<file path="config.mk">
export PLATFORM = asap7
export DESIGN_NAME = add_arbiter
export DESIGN_NICKNAME = d
export VERILOG_FILES = /design/src/rtl/add_arbiter.sv
export SDC_FILE = /design/constraint.sdc
export NUM_CORES = 1
export LEC_CHECK = 0
export ABC_AREA = 1
export ABC_CLOCK_PERIOD_IN_PS = 1360
export BUFFER_PORTS_ARGS = -buffer_cell BUFx2_ASAP7_75t_R
export CAP_MARGIN = 10
export CORE_UTILIZATION = 60
export CORNER = WC
export DETAILED_ROUTE_END_ITERATION = 8
export PLACE_DENSITY_LB_ADDON = 0.08
export REMOVE_ABC_BUFFERS = 1
export SETUP_SLACK_MARGIN = 30.0
export SKIP_LAST_GASP = 1
export SYNTH_ARGS = -nofsm -noshare
export SYNTH_HDL_FRONTEND = slang
export SYNTH_SLANG_ARGS = --single-unit
</file>
<file path="constraint.sdc">
# times in ps, capacitances in fF
create_clock -name clk -period 1360 [get_ports clk]
set_input_delay 272 -clock clk [delete_from_list [all_inputs] [get_ports clk]]
set_output_delay 272 -clock clk [all_outputs]
set_load 5 [all_outputs]
</file>
<file path="src/rtl/add_arbiter.sv">
// add_arbiter: grants one of four sources a burst on a shared 2-bit adder.
// Ports: clk, rst (async high); req[3:0], wave_a/wave_b[7:0], burst_len in;
// in1/in2 operands, gnt one-hot, busy, burst_done, sum_valid out.
// Macro ARB_FIXED_PRI_EN: fixed priority (req[0] highest) instead of round-robin.
module add_arbiter #(
  parameter int BURST_W = 4
) (
  input  logic               clk,
  input  logic               rst,
  input  logic [3:0]         req,
  input  logic [7:0]         wave_a,
  input  logic [7:0]         wave_b,
  input  logic [BURST_W-1:0] burst_len,
  output logic [1:0]         in1,
  output logic [1:0]         in2,
  output logic [3:0]         gnt,
  output logic               busy,
  output logic               burst_done,
  output logic               sum_valid
);

  typedef enum logic [1:0] {
    IDLE = 2'd0,
    ARB  = 2'd1,
    XFER = 2'd2
  } state_e;

  state_e               state_q, state_d;
  logic [BURST_W-1:0]   cnt_q, cnt_d;
  logic [1:0]           owner_q, owner_d;
  logic [3:0]           gnt_q, gnt_d;
  logic [1:0]           in1_q, in1_d;
  logic [1:0]           in2_q, in2_d;
  logic                 sv_q, sv_d;
  logic                 done;
  logic [1:0]           win;

`ifdef ARB_FIXED_PRI_EN
  // Descending scan so the lowest set index is written last.
  always_comb begin
    win = 2'd0;
    for (int k = 3; k >= 0; k--) begin
      if (req[k]) win = 2'(k);
    end
  end
`else
  logic [1:0] last_q, last_d;
  logic [1:0] idx;

  // Scan offsets 3..1..0 from last_q+1 so the nearest one wins.
  always_comb begin
    win = 2'd0;
    idx = 2'd0;
    for (int k = 3; k >= 0; k--) begin
      idx = last_q + 2'(k + 1);
      if (req[idx]) win = idx;
    end
  end

  always_ff @(posedge clk or posedge rst) begin
    if (rst) last_q <= 2'd3;
    else     last_q <= last_d;
  end
`endif

  always_comb begin
    state_d = state_q;
    cnt_d   = cnt_q;
    owner_d = owner_q;
    gnt_d   = gnt_q;
    done    = 1'b0;
`ifndef ARB_FIXED_PRI_EN
    last_d  = last_q;
`endif
    unique case (state_q)
      IDLE: begin
        if (|req) state_d = ARB;
      end
      ARB: begin
        if (|req) begin
          state_d = XFER;
          owner_d = win;
          cnt_d   = burst_len;
          gnt_d   = 4'b0001 << win;
`ifndef ARB_FIXED_PRI_EN
          last_d  = win;
`endif
        end else begin
          state_d = IDLE;
        end
      end
      XFER: begin
        // Last beat: count exhausted or owner withdrew its request.
        if (cnt_q == '0 || !req[owner_q]) begin
          done    = 1'b1;
          state_d = (|req) ? ARB : IDLE;
          gnt_d   = 4'b0000;
          cnt_d   = '0;
        end else begin
          cnt_d = cnt_q - 1'b1;
        end
      end
      default: begin
        state_d = IDLE;
        gnt_d   = 4'b0000;
      end
    endcase
  end

  // Operands load on the edge entering/continuing XFER, so they are
  // non-zero exactly while the FSM sits in XFER.
  always_comb begin
    in1_d = 2'b00;
    in2_d = 2'b00;
    if (state_d == XFER) begin
      in1_d = wave_a[{owner_d, 1'b0} +: 2];
      in2_d = wave_b[{owner_d, 1'b0} +: 2];
    end
    sv_d = (state_q == XFER);
  end

  always_ff @(posedge clk or posedge rst) begin
    if (rst) begin
      state_q <= IDLE;
      cnt_q   <= '0;
      owner_q <= 2'd0;
      gnt_q   <= 4'b0000;
      in1_q   <= 2'b00;
      in2_q   <= 2'b00;
      sv_q    <= 1'b0;
    end else begin
      state_q <= state_d;
      cnt_q   <= cnt_d;
      owner_q <= owner_d;
      gnt_q   <= gnt_d;
      in1_q   <= in1_d;
      in2_q   <= in2_d;
      sv_q    <= sv_d;
    end
  end

  assign in1        = in1_q;
  assign in2        = in2_q;
  assign gnt        = gnt_q;
  assign busy       = (state_q == XFER);
  assign burst_done = done;
  assign sum_valid  = sv_q;

endmodule

</file>
# ---- Word-level counts from Yosys, hierarchy flattened
# Cells that the tools add are included.
dict set report word_totals {
  input_bits 26
  elab_cells 66
  ram_bits 0
  romBits 0
  memories 0
  out_inout_bits 11
  reg_bits 19
  latchBits 0
}
dict set report op_classes {
  shifts 3
  bitwise_logic 1
  magnitude_cmp 5
  n_reduce_logical 9
  n_div 0
  n_addsub 4
  n_mul 0
  mux 31
  eq_ne 5
}
# op count
set op_table {}
lappend op_table {{2-to-1 mux 2 bit} 11}
lappend op_table {{2-to-1 mux 4 bit} 4}
lappend op_table {{variable part select 8 x 4 -> 2 bit} 2}
lappend op_table {{< comparator 2 x 3 -> 1 bit (second input constant)} 5}
lappend op_table {{case mux 4 bit (3 select lines)} 1}
lappend op_table {{binary-select mux 1 bit (select 2 bit)} 5}
lappend op_table {{2-to-1 mux 1 bit} 8}
lappend op_table {{case mux 4 bit (2 select lines)} 1}
lappend op_table {{case mux 2 bit (3 select lines)} 1}
lappend op_table {{adder 2 bit (second input constant)} 2}
lappend op_table {{equality test 2 bit (second input constant)} 2}
lappend op_table {{zero test 4 bit} 1}
lappend op_table {{AND reduction 2 bit} 2}
lappend op_table {{OR reduction 4 bit} 1}
lappend op_table {{left shift 1 x 2 -> 4 bit (first input constant)} 1}
lappend op_table {{subtractor 4 x 1 -> 4 bit (second input constant)} 1}
lappend op_table {{AND reduction 3 bit} 1}
lappend op_table {{adder 2 x 1 -> 2 bit (second input constant)} 1}
lappend op_table {{equality test 2 x 1 -> 1 bit (second input constant)} 1}
lappend op_table {{zero test 2 bit} 1}
lappend op_table {{!= test 2 x 1 -> 1 bit (second input constant)} 1}
lappend op_table {{!= test 2 bit (second input constant)} 1}
lappend op_table {{nonzero test 2 bit} 1}
lappend op_table {{zero test 1 bit} 1}
lappend op_table {{other kinds (2)} 2}

# ---- Longest topological paths before layout
# Gate-level depths: netlist of the first run.
dict set report depth {
  depth_word 10
  mapped_depth 11
  depth_no_buf 10
}

# ---- Worst setup path after synthesis of the first run
# No wires, ideal clock.
dict set report synth_path {
  kind {input port to output port}
  from {input port req[2]}
  to {output port burst_done}
  path_slack_ps 668.3
  arrival_time_ps 419.7
  cell_stages 5
  n_path_buf 0
  required_time_ps 1088.0
  cell_sequence {INVx1 AO21x1 OAI21x1 OAI21x1 AND2x2}
}
dict set report synth_via {
  elab_chain_cells 6
}
# item line_no
set synth_lines {}
lappend synth_lines {{from (decl)} 10} ;# input logic [3:0] req,
lappend synth_lines {{binary-select mux 1 bit (select 2 bit)} 94} ;# if (cnt_q == '0 || !req[owner_q]) begin
lappend synth_lines {{2-to-1 mux 1 bit (not written as such)} 94}
lappend synth_lines {{zero test 1 bit} 94}
lappend synth_lines {{logical OR 1 bit} 94}
lappend synth_lines {{2-to-1 mux 1 bit} 94}
lappend synth_lines {{2-to-1 mux 1 bit} 75} ;# unique case (state_q)
lappend synth_lines {{to (decl)} 18} ;# output logic burst_done,
# No other way between the ends. The select of a mux whose other input is x is not followed.

# ---- Final worst setup path of the first run
# Ends and elaborated chain as after synthesis.

==> results of run 1 <==
## Yosys cell counts, types with 2 or more instances
cell type and n:
OA21x2 4, OAI22x1 7, DFFASRHQNx1 19, INVx1 42, AOI21x1 16, NOR2x1 13, AND2x4 2, AO21x1 9
NOR3x1 8, BUFx6f 4, INVx2 2, NAND2x1 10, OAI21x1 20, BUFx12f 2, AND2x2 7, BUFx2 3
## critical path: stages
cell	delay, ps
BUFx2	22
INVx1	20
AO21x1	38
OAI21x1	27
OAI21x1	31
AND2x2	37
BUFx2	41
## cell usage in the layout, fill, tap and decap left out, types with 4 or more instances in the layout
cell type / Yosys / layout
DFFASRHQNx1: 19 / 19
INVx1: 42 / 42
AOI21x1: 16 / 16
AO21x1: 9 / 9
AND2x2: 7 / 7
OAI21x1: 20 / 20
NOR3x1: 8 / 8
OA21x2: 4 / 4
BUFx2: 3 / 40
NOR2x1: 13 / 13
NAND2x1: 10 / 10
TIEHIx1: 1 / 19
OAI22x1: 7 / 7
## cells by family (layout without fill, tap and decap cells)
kind of cell,Yosys count,after routing,share of synthesized area
buf+inv,55,87,0.157
other cells,1,19,0.00192
compound gates,59,59,0.298
xor+xnor,2,2,0.0141
simple gates,45,45,0.213
flops,19,19,0.316
## stage by stage
step           utilization  std cells  cell area (sq um)  setup slack (ps)
6_report             0.733        275               26.6               600
5_1_grt              0.733        275               26.6               590
4_1_cts              0.733        275               26.6               600
3_5_place_dp         0.724        271               26.3               601
3_3_place_gp         0.724        271               26.3               605
2_1_floorplan            -        190               22.3               667
## path summary, 6_finish.rpt
path	slack (ps)	from	end	cells after the start
worst min-delay path	83	gnt[2]	gnt[2]	1
min in group asynchronous	245	rst	gnt[1]	3
max in group asynchronous	1040	rst	last_q[1]	3
worst max-delay path	600	req[2]	burst_done	7
worst min register to register	83	gnt[2]	gnt[2]	1
worst max register to register	790	last_q[0]	in2[0]	9
## per-layer routing
| metal | vias to the layer above | GRT usage | part of all wire |
|---|---|---|---|
| M7 | - | 0 | 0 |
| M6 | 0 | 0 | 0 |
| M1 | 651 | - | - |
| M2 | 867 | 0.152 | 0.35 |
| M5 | 0 | 0.0286 | 0.047 |
| M4 | 21 | 0.0297 | 0.092 |
| M3 | 85 | 0.162 | 0.51 |
## final cells by class
class,instances,area (sq um),share of cell area
clock buffer,3,0.219,0.00823
clock inverter,1,0.0875,0.00329
inverter,46,2.26,0.0851
multi-input combinational,106,12.0,0.451
sequential,19,7.20,0.271
tap,44,1.28,0.0483
tie,19,0.831,0.0313
timing repair buffer,37,2.70,0.102
## sequential cells by signal (all words and copies together), names as in the netlist
register   flops
in1            2
state_q        2
cnt_q          4
sum_valid      1
last_q         2
gnt            4
owner_q        2
in2            2
## where the power goes
part	switching (mW)	internal (mW)	leakage, nW
clock network	0.00420	0.00209	4.24
registers	0.00665	0.0189	41.1
logic	0.0479	0.0295	193
total	0.0588	0.0505	238
==> impl_results.md, run 1 <==
* Crit end category: output port
* Initial Utilization at 0.630
* Top cell type's share of synthesized area at 0.316
* Fmax at 1320 MHz
* Final min period at 760 ps
* DRC errors left at 0
* Maximum VDD drop at 1370 uV
* Mapped Area at around 23 sq um
* Hold buffer count at CTS at 0
* CP required at 1088 ps
* M3 wire length at about 190 microns
* Layout area overhead at 16.4%
* Count of different cell masters after synthesis at 29
* Wire per inst at 1.39 microns
* CTS root buf: BUFx2
* Die height at 8.17 microns
* CTS buffer count at 3
* Worst Setup Path Type: in2out
* DRT iter0 DRCs at 39
* Vias in the first global route at between 1500 and 2000
* Post-synth top area cell: DFFASRHQNx1
* Yosys warnings at 1
* Post-CTS Setup Inserts at 0
* CTS resizes at 0
* CTS sink cnt at 19
* WL M4 at about 35 microns
* Routed vias/inst at approximately 5.9
* DRT antenna net count at 0
* Maximum buffer depth of the clock tree at 2
* Filler Cells Inserted at 209
* Slew @ Worst Pin at 186 ps
* Seq/Total Area, Yosys at 0.316
* Crit path DAT at 488 ps
* Final #Nets at 258
* First-pass GRT wire length at approximately 670 microns
* Total GRT Usage at 0.0763
* Input/output buffers at 36
* Seq cells post-synth at 19
* Most area-consuming cells after synthesis: DFFASRHQNx1 (32%), OAI21x1 (10%), AOI21x1 (8.2%), INVx1 (8.1%), NOR3x1 (5.6%)
* Later-pin clock latency in the skew report at 69 ps
* Slew Viols, Final at 0
* GP Congestion at about 0.52
* Post-Syn Instances at ~180
* TritonCTS clock tree: done
* DP Wirelength at 319 microns
* Clock transition at the registers of the reported paths at 54 ps
* H-tree Lvls at 1
* Die X at 8.17 microns
* Critical Path Start Type: primary input
* Num rows at 22
* Final WL at around 380 microns
* Max-cap violations at 0
* 1st-pass router iterations at 2
* Minimum hold slack at 83.3 ps
* Vias at 1624
* Status: complete, no violations
* Hold Crit Class: reg2reg
* Share of cells above drive strength 1 at 0.277
* RSZ-0062 raised after global routing: false
* Skew final at 6.55 ps
* Main flop type after synthesis: DFFASRHQNx1
* Pleak at 238 nW
* Die area at 66.7 sq um
* Final setup viols at 0
* Core Region at 36.2 sq um
* ANT cells at 0
* Io pins at 37
* Tcrit/Tclk final at 0.559
* Critical Path Fanout Max at 3
* Congestion Overflow GR at 0
* Pwr dens at between 4000 and 5000 mW/mm^2
* Final setup TNS at 0 ps
* Syn Area/Cell at 0.126 sq um
* Slew HR at 0.420
* Post-synth ARST share at 1.00
* Pwr Total at 0.110 mW
* Largest net degree at the start of global routing at 20
* Final Hold Viols at 0
* Wl on M2 at roughly 140 microns
No activity file was read; power rests on OpenSTA's default activity.
==> inputs of run 2 (changes only) <==
ABC_AREA = 0   (was 1)
ABC_CLOCK_PERIOD_IN_PS = 690   (was 1360)
CORE_UTILIZATION = 49   (was 60)
clock period = 690 ps   (was 1360 ps; I/O delays follow)
==> run 2 against run 1 <==
Final area shrank 13%. Combinational power increased by 56%. Utilization fell by 11 points. Critical endpoint unchanged. Largest power group unchanged.
==> impl_results.md, run 2 <==
* Status: complete, no violations (unchanged)
* Critical Path Fanout Max at 7 (was 3)
* DP Wirelength at 289 microns (was 319 microns)
* Skew final at 6.61 ps (was 6.55 ps)
* Crit path from: owner_q[1] (was req[2])
* Die area at 68.4 sq um (was 66.7 sq um)
* Tcrit/Tclk final at 0.848
* Hold Crit Class: reg2reg (unchanged)
* CTS buffer count at 3 (unchanged)
* Top cell type's share of synthesized area at 0.374 (was 0.316)
* Syn Area/Cell at 0.137 sq um (was 0.126 sq um)
* Final setup viols at 0 (unchanged)
* 1st-pass router iterations at 3 (was 2)
* Maximum VDD drop at 2150 uV (was 1370 uV)
* First-pass GRT wire length at 597 microns (was 669 microns)
* Input/output buffers at 36 (unchanged)
* Pleak at 202 nW (was 238 nW)
* Pwr dens at 7980 mW/mm^2 (was 4120 mW/mm^2)
* Yosys warnings at 1 (unchanged)
* Seq/Total Area, Yosys at 0.374 (was 0.316)
* Die X at 8.27 microns (was 8.17 microns)
* Initial Utilization at 0.523 (was 0.630)
* Post-Place Worst Slack at 114 ps (was 601 ps)
* GRT Max-Usage Layer: M2 (was M3)
* GR Util M2 at 0.152 (about the same)
* Final #Nets at 215 (was 258)
* Final min period at 585 ps
* Filler Cells Inserted at 203 (was 209)
* H-tree Lvls at 1 (unchanged)
* CTS sink cnt at 19 (unchanged)
* Fmax at 1710 MHz
* Vias in the first global route at 1382 (was 1689)
* Multi-input gate area at 9.70 sq um (was 12.0 sq um)
* M3 wire length at 162 microns (was 194 microns)
* TritonCTS clock tree: done (unchanged)
* Mapped Area at 19.3 sq um (was 22.8 sq um)
* Reg2Reg Depth at 7 (was 9)
* Later-pin clock latency in the skew report at 66 ps (was 69 ps)
* Critical Path Start Type: flop (was primary input)
* Crit end category: output port (unchanged)
* Slew Viols, Final at 0 (unchanged)
* Register area at 7.20 sq um (unchanged)
* Slew HR at 0.435 (was 0.420)
* Fin worst setup slack at 105 ps (was 600 ps)
* Largest net degree at the start of global routing at 20 (unchanged)
* Share of cells above drive strength 1 at 0.404 (was 0.277)
* Wl on M2 at 131 microns (was 135 microns)
* Main flop type after synthesis: DFFASRHQNx1 (unchanged)
* CTS resizes at 0 (unchanged)
* Num rows at 22 (unchanged)
* Final Hold Viols at 0 (unchanged)
* Count leader, synth: INVx1 (unchanged)
* Vias at 1441 (was 1624)
* GP Congestion at 0.522 (was 0.519)
* Die height at 8.27 microns (was 8.17 microns)
* Post-synth ARST share at 1.00 (unchanged)
* CP required at 552 ps (was 1088 ps)
* Slew @ Worst Pin at 181 ps (was 186 ps)
* Post-synth top area cell: DFFASRHQNx1 (unchanged)
* Max-cap violations at 0 (unchanged)
* Post-Syn Instances at 141 (was 181)
* Final setup TNS at 0 ps (unchanged)
* GR Util M4 at 0.0276 (was 0.0297)
* WL M4 at 31 microns (was 35 microns)
* Synth top cells by count: INVx1 (24), DFFASRHQNx1 (19), NAND2x1 (10), OA21x2 (10), OAI21x1 (10) (was INVx1 (42), OAI21x1 (20), DFFASRHQNx1 (19))
* DRT antenna net count at 0 (unchanged)
* DRT iter0 DRCs at 34 (was 39)
* Post-CTS Setup Inserts at 0 (unchanged)
* RSZ-0062 raised after global routing: false (unchanged)
* Leading cell type in the layout, fill and taps excluded: BUFx2 (was INVx1)
* Congestion Overflow GR at 0 (unchanged)
* Clock transition at the registers of the reported paths at 50 ps (was 54 ps)
* CTS root buf: BUFx2 (unchanged)
* Final WL at 347 microns (was 382 microns)
* Most area-consuming cells after synthesis: DFFASRHQNx1 (37%), OAI21x1 (6.1%), INVx1 (5.4%), OA211x2 (5.4%), OA21x2 (5.3%) (was DFFASRHQNx1 (32%), OAI21x1 (10%), AOI21x1 (8.2%), INVx1 (8.1%), NOR3x1 (5.6%))
* DRC errors left at 0 (unchanged)
* Worst reg2reg startpoint: last_q[1] (was last_q[0])
* R2R Setup Slk at 212 ps (was 790 ps)
* Io pins at 37 (unchanged)
* Seq cells post-synth at 19 (unchanged)
* Wire per inst at 1.50 microns (was 1.39 microns)
* GRT M3 Usage at 0.125 (was 0.162)
* ANT cells at 0 (unchanged)
* Worst setup endpoint: burst_done (unchanged)
* Commonest cells after routing, fill and taps aside: BUFx2 (41), INVx1 (24), DFFASRHQNx1 (19), TIEHIx1 (19) (was INVx1 (42), BUFx2 (40), OAI21x1 (20), DFFASRHQNx1 (19), TIEHIx1 (19))
* Worst Setup Path Type: reg2out (was in2out)
* Reg2Reg Capture Point: in2[1] (was in2[0])
* Total GRT Usage at 0.0678 (was 0.0763)
* Crit path DAT at 447 ps (was 488 ps)
* Core Region at 36.9 sq um (was 36.2 sq um)
* Layout area overhead at 20.1% (was 16.4%)
* Routed vias/inst at 6.21 (was 5.91)
* Hold buffer count at CTS at 0 (unchanged)
* Count of different cell masters after synthesis at 29 (unchanged)
* Maximum buffer depth of the clock tree at 2 (unchanged)
run 2: cell count changes after synthesis, moves of 4 or more:
cell and change:
NOR3x1 -8, OAI22x1 -5, AOI21x1 -16, BUFx2 +4, OA211x2 +8, AO21x1 -4
OA31x2 +4, OAI21x1 -10, NOR2x1 -11, INVx1 -18, OA21x2 +6, AOI22x1 +4
OR3x1 +7
run 2: worst min path at each step:
stage	startpoint	to	slack [ps]	cells after the start
2_1_floorplan	gnt[0]	gnt[0]	79	1
3_5_place_dp	gnt[0]	gnt[0]	84	1
4_1_cts	gnt[0]	gnt[0]	83	1
5_1_grt	gnt[2]	gnt[2]	86	1
6_report	gnt[0]	gnt[0]	81	1
3_3_place_gp	gnt[0]	gnt[0]	83	1
run 2: layout make-up:
class,count,area share
inverter,25,0.0497
clock buffer,4,0.0126
tie,19,0.0359
timing repair buffer,37,0.116
tap,44,0.0554
sequential,19,0.311
multi-input combinational,84,0.419
run 2: power breakdown:
group	switching [mW]	leakage (nW)	internal, mW	total [mW]
registers	0.0117	42.4	0.0399	0.0516
clock network	0.00742	3.77	0.00460	0.0120
logic	0.0639	156	0.0571	0.121
total	0.0830	202	0.102	0.185
run 2: cells by family after synthesis:
kind of cell / share of synthesized area
flops: 0.374
simple gates: 0.154
other cells: 0.00227
buf+inv: 0.121
compound gates: 0.349
run 2: stage by stage:
stage	cells	cell area (sq um)	utilization	hold slack, ps	power (mW)
after floorplan	147	18.9	-	79.2	0.155
after global placement	228	22.9	0.620	82.5	0.172
after detailed placement	228	22.9	0.620	83.9	0.173
after CTS	232	23.2	0.628	82.8	0.185
after global routing	232	23.2	0.628	86.2	0.193
final	232	23.2	0.628	81.0	0.185
run 2: worst max-delay path, cell delays in order (launching register included):
cell	delay, ps
DFFASRHQNx1	151
OA211x2	92
OR3x1	58
AND2x2	38
BUFx2	41
run 2: per-layer routing:
layer	vias up	share of wire
M1	563	-
M2	782	0.38
M3	73	0.47
M4	23	0.089
M5	0	0.063
M6	0	0
M7	-	0
==> inputs of run 3 (changes only) <==
ABC_CLOCK_PERIOD_IN_PS = 532   (was 690)
clock period = 532 ps   (was 690 ps; I/O delays follow)
==> run 3 against run 2 <==
Critical endpoint unchanged. Sequential cell count unchanged. Via count grew 3.5%. Combinational power up 44%. Clock skew down 0.10 ps. Worst hold slack lost 15 ps. First-iteration DRC count increased by 5.9%. Count of clock-buffer cells in the layout unchanged. Global-route usage rose by 0.54 points. Setup slack got worse by 66 ps. Non-clock buffer count is 12 higher. Largest cell class unchanged. Critical path depth rose by 1. Register-to-register slack got worse by 140 ps. Largest power group unchanged.
==> impl_results.md, run 3 (synthesis gave the netlist of run 2 again) <==
* Hold Crit Class: in2reg (was reg2reg)
* Fin worst setup slack at 38.7 ps (was 105 ps)
* Slowest stage delay, CP at 128 ps (was 151 ps)
* Tcrit/Tclk final at 0.927
* DRC errors left at 0 (unchanged)
* Status: complete, no violations (unchanged)
* Post-Place Worst Slack at 17.4 ps (was 114 ps)
* CP max stage cell: DFFASRHQNx1 (unchanged)
* Pleak at 217 nW (was 202 nW)
* Critical Path Start Type: flop (unchanged)
* Final setup viols at 0 (unchanged)
* DRT antenna net count at 0 (unchanged)
* Multi-input gate area at 9.70 sq um (unchanged)
* Later-pin clock latency in the skew report at 67 ps (was 66 ps)
* Congestion Overflow GR at 0 (unchanged)
* Combinational Power Share at 0.687 (was 0.656)
* CP required at 426 ps (was 552 ps)
* Core Region at 36.9 sq um (unchanged)
* Io pins at 37 (unchanged)
* Slew Viols, Final at 0 (unchanged)
* Pwr dens at 10500 mW/mm^2 (was 7980 mW/mm^2)
* Final #Nets at 227 (was 215)
* Share of cells above drive strength 1 at 0.440 (was 0.404)
* Final min period at just under 500 ps
* Register area at 7.20 sq um (unchanged)
* Commonest cells after routing, fill and taps aside: BUFx2 (52), INVx1 (24), DFFASRHQNx1 (19), TIEHIx1 (19) (was BUFx2 (41), INVx1 (24), DFFASRHQNx1 (19), TIEHIx1 (19))
* DP Wirelength at 314 microns (was 289 microns)
* DRT iter0 DRCs at 36 (was 34)
* Cells after DPL at 235 (was 228)
* Skew final at 6.51 ps (was 6.61 ps)
* Vias at 1491 (was 1441)
* Largest net degree at the start of global routing at 14 (was 20)
* CTS root buf: BUFx2 (unchanged)
* CP Cell Sequence: INVx1 -> AOI211x1 -> OR3x1 -> AND2x2 -> BUFx6f (was OA211x2 -> OR3x1 -> AND2x2 -> BUFx2)
* Vias in the first global route at 1528 (was 1382)
* Maximum VDD drop at 2790 uV (was 2150 uV)
* Num rows at 22 (unchanged)
* Fin util at 0.653 (was 0.628)
* Worst Setup Path Type: reg2out (unchanged)
* First-pass GRT wire length at 646 microns (was 597 microns)
* Switching share of total power at 0.443 (was 0.449)
* TritonCTS clock tree: done (unchanged)
* Routed vias/inst at 6.11 (was 6.21)
* Wire per inst at 1.55 microns (was 1.50 microns)
* Final Hold Viols at 0 (unchanged)
* Total GRT Usage at 0.0732 (was 0.0678)
* Final setup TNS at 0 ps (unchanged)
* Leading cell type in the layout, fill and taps excluded: BUFx2 (unchanged)
* Final WL at 379 microns (was 347 microns)
* H-tree Lvls at 1 (unchanged)
* Slew @ Worst Pin at 177 ps (was 181 ps)
* Fmax at 2030 MHz
* Die area at 68.4 sq um (unchanged)
* Critical Path Fanout Max at 5 (was 7)
* Clock transition at the registers of the reported paths at 50 ps (about the same)
* 1st-pass router iterations at 3 (unchanged)
* Crit path DAT at 387 ps (was 447 ps)
* Input/output buffers at 36 (unchanged)
* RSZ-0062 raised after global routing: false (unchanged)
* Layout area overhead at 25.0% (was 20.1%)
* Pwr Total at 0.253 mW (was 0.185 mW)
* Slew HR at 0.446 (was 0.435)
* Reg power frac at 0.251 (was 0.279)
* Power Internal at 0.141 mW (was 0.102 mW)
* Initial Utilization at 0.523 (unchanged)
* Crit end category: output port (unchanged)
* Max-cap violations at 0 (unchanged)
* GP Congestion at 0.501 (was 0.522)
* Sw power at 0.112 mW (was 0.0830 mW)
* Non-filler cells, final at 244 (was 232)
* ANT cells at 0 (unchanged)
* CTS buffer count at 3 (unchanged)
* Filler Cells Inserted at 225 (was 203)
* Hold buffer count at CTS at 0 (unchanged)
* Clock network fraction of design power at 0.062 (was 0.065)
* CTS sink cnt at 19 (unchanged)
* Maximum buffer depth of the clock tree at 2 (unchanged)
* Die height at 8.27 microns (unchanged)
* Die X at 8.27 microns (unchanged)
-- run 3: what timing repair did --
item,in CTS,in global routing
resized for setup,0,3
setup buffers,3,2
setup endpoints to repair,1,1
pin swaps,1,1
-- run 3: worst max-delay path: cells and delay by family, from the launching register on --
family                 cells  cell delay, ps
AO/OA/AOI/OAI              1              35
buffers and inverters      2              65
flip-flops                 1             128
AND/OR/NAND/NOR            2              91
-- run 3: final timing paths --
path / start / end / slack (ps) / depth (start not counted)
max: owner_q[0] / burst_done / 39 / 5
min: burst_len[3] / cnt_q[3] / 66 / 2
max reg2reg: owner_q[0] / in1[0] / 69 / 8
min reg2reg: gnt[0] / gnt[0] / 83 / 1
max in group asynchronous: rst / state_q[1] / 336 / 3
min in group asynchronous: rst / gnt[0] / 72 / 2
-- run 3: power groups by stage --
stage / Combinational (mW) / Sequential, mW / Clock, mW
after global routing: 0.182 / 0.0643 / 0.0171
after CTS: 0.170 / 0.0633 / 0.0156
after detailed placement: 0.166 / 0.0645 / 0
after global placement: 0.165 / 0.0640 / 0
after floorplan: 0.135 / 0.0659 / 0
final: 0.174 / 0.0634 / 0.0158
-- run 3: final cells by class --
type,count,share of cell area
Clock buffer,4,0.0121
Inverter,25,0.0478
Multi-Input combinational cell,84,0.402
Sequential cell,19,0.299
Tap cell,44,0.0532
Tie cell,19,0.0345
Timing Repair Buffer,49,0.151
-- run 3: stage by stage --
step	hold WS (ps)	cell area, sq um
after floorplan	79.2	18.9
after global placement	82.5	23.4
after detailed placement	84.5	23.4
after CTS	66.7	23.9
after global routing	61.5	24.1
final	66.1	24.1
-- run 3: metal layers --
layer,up-vias,part of all wire,routed length (microns),global-route usage
M7,-,0,0,0
M6,0,0,0,0
M5,0,0.071,27,0.0329
M4,23,0.087,33,0.0227
M3,77,0.48,183,0.149
M2,804,0.35,134,0.153
M1,587,-,-,-
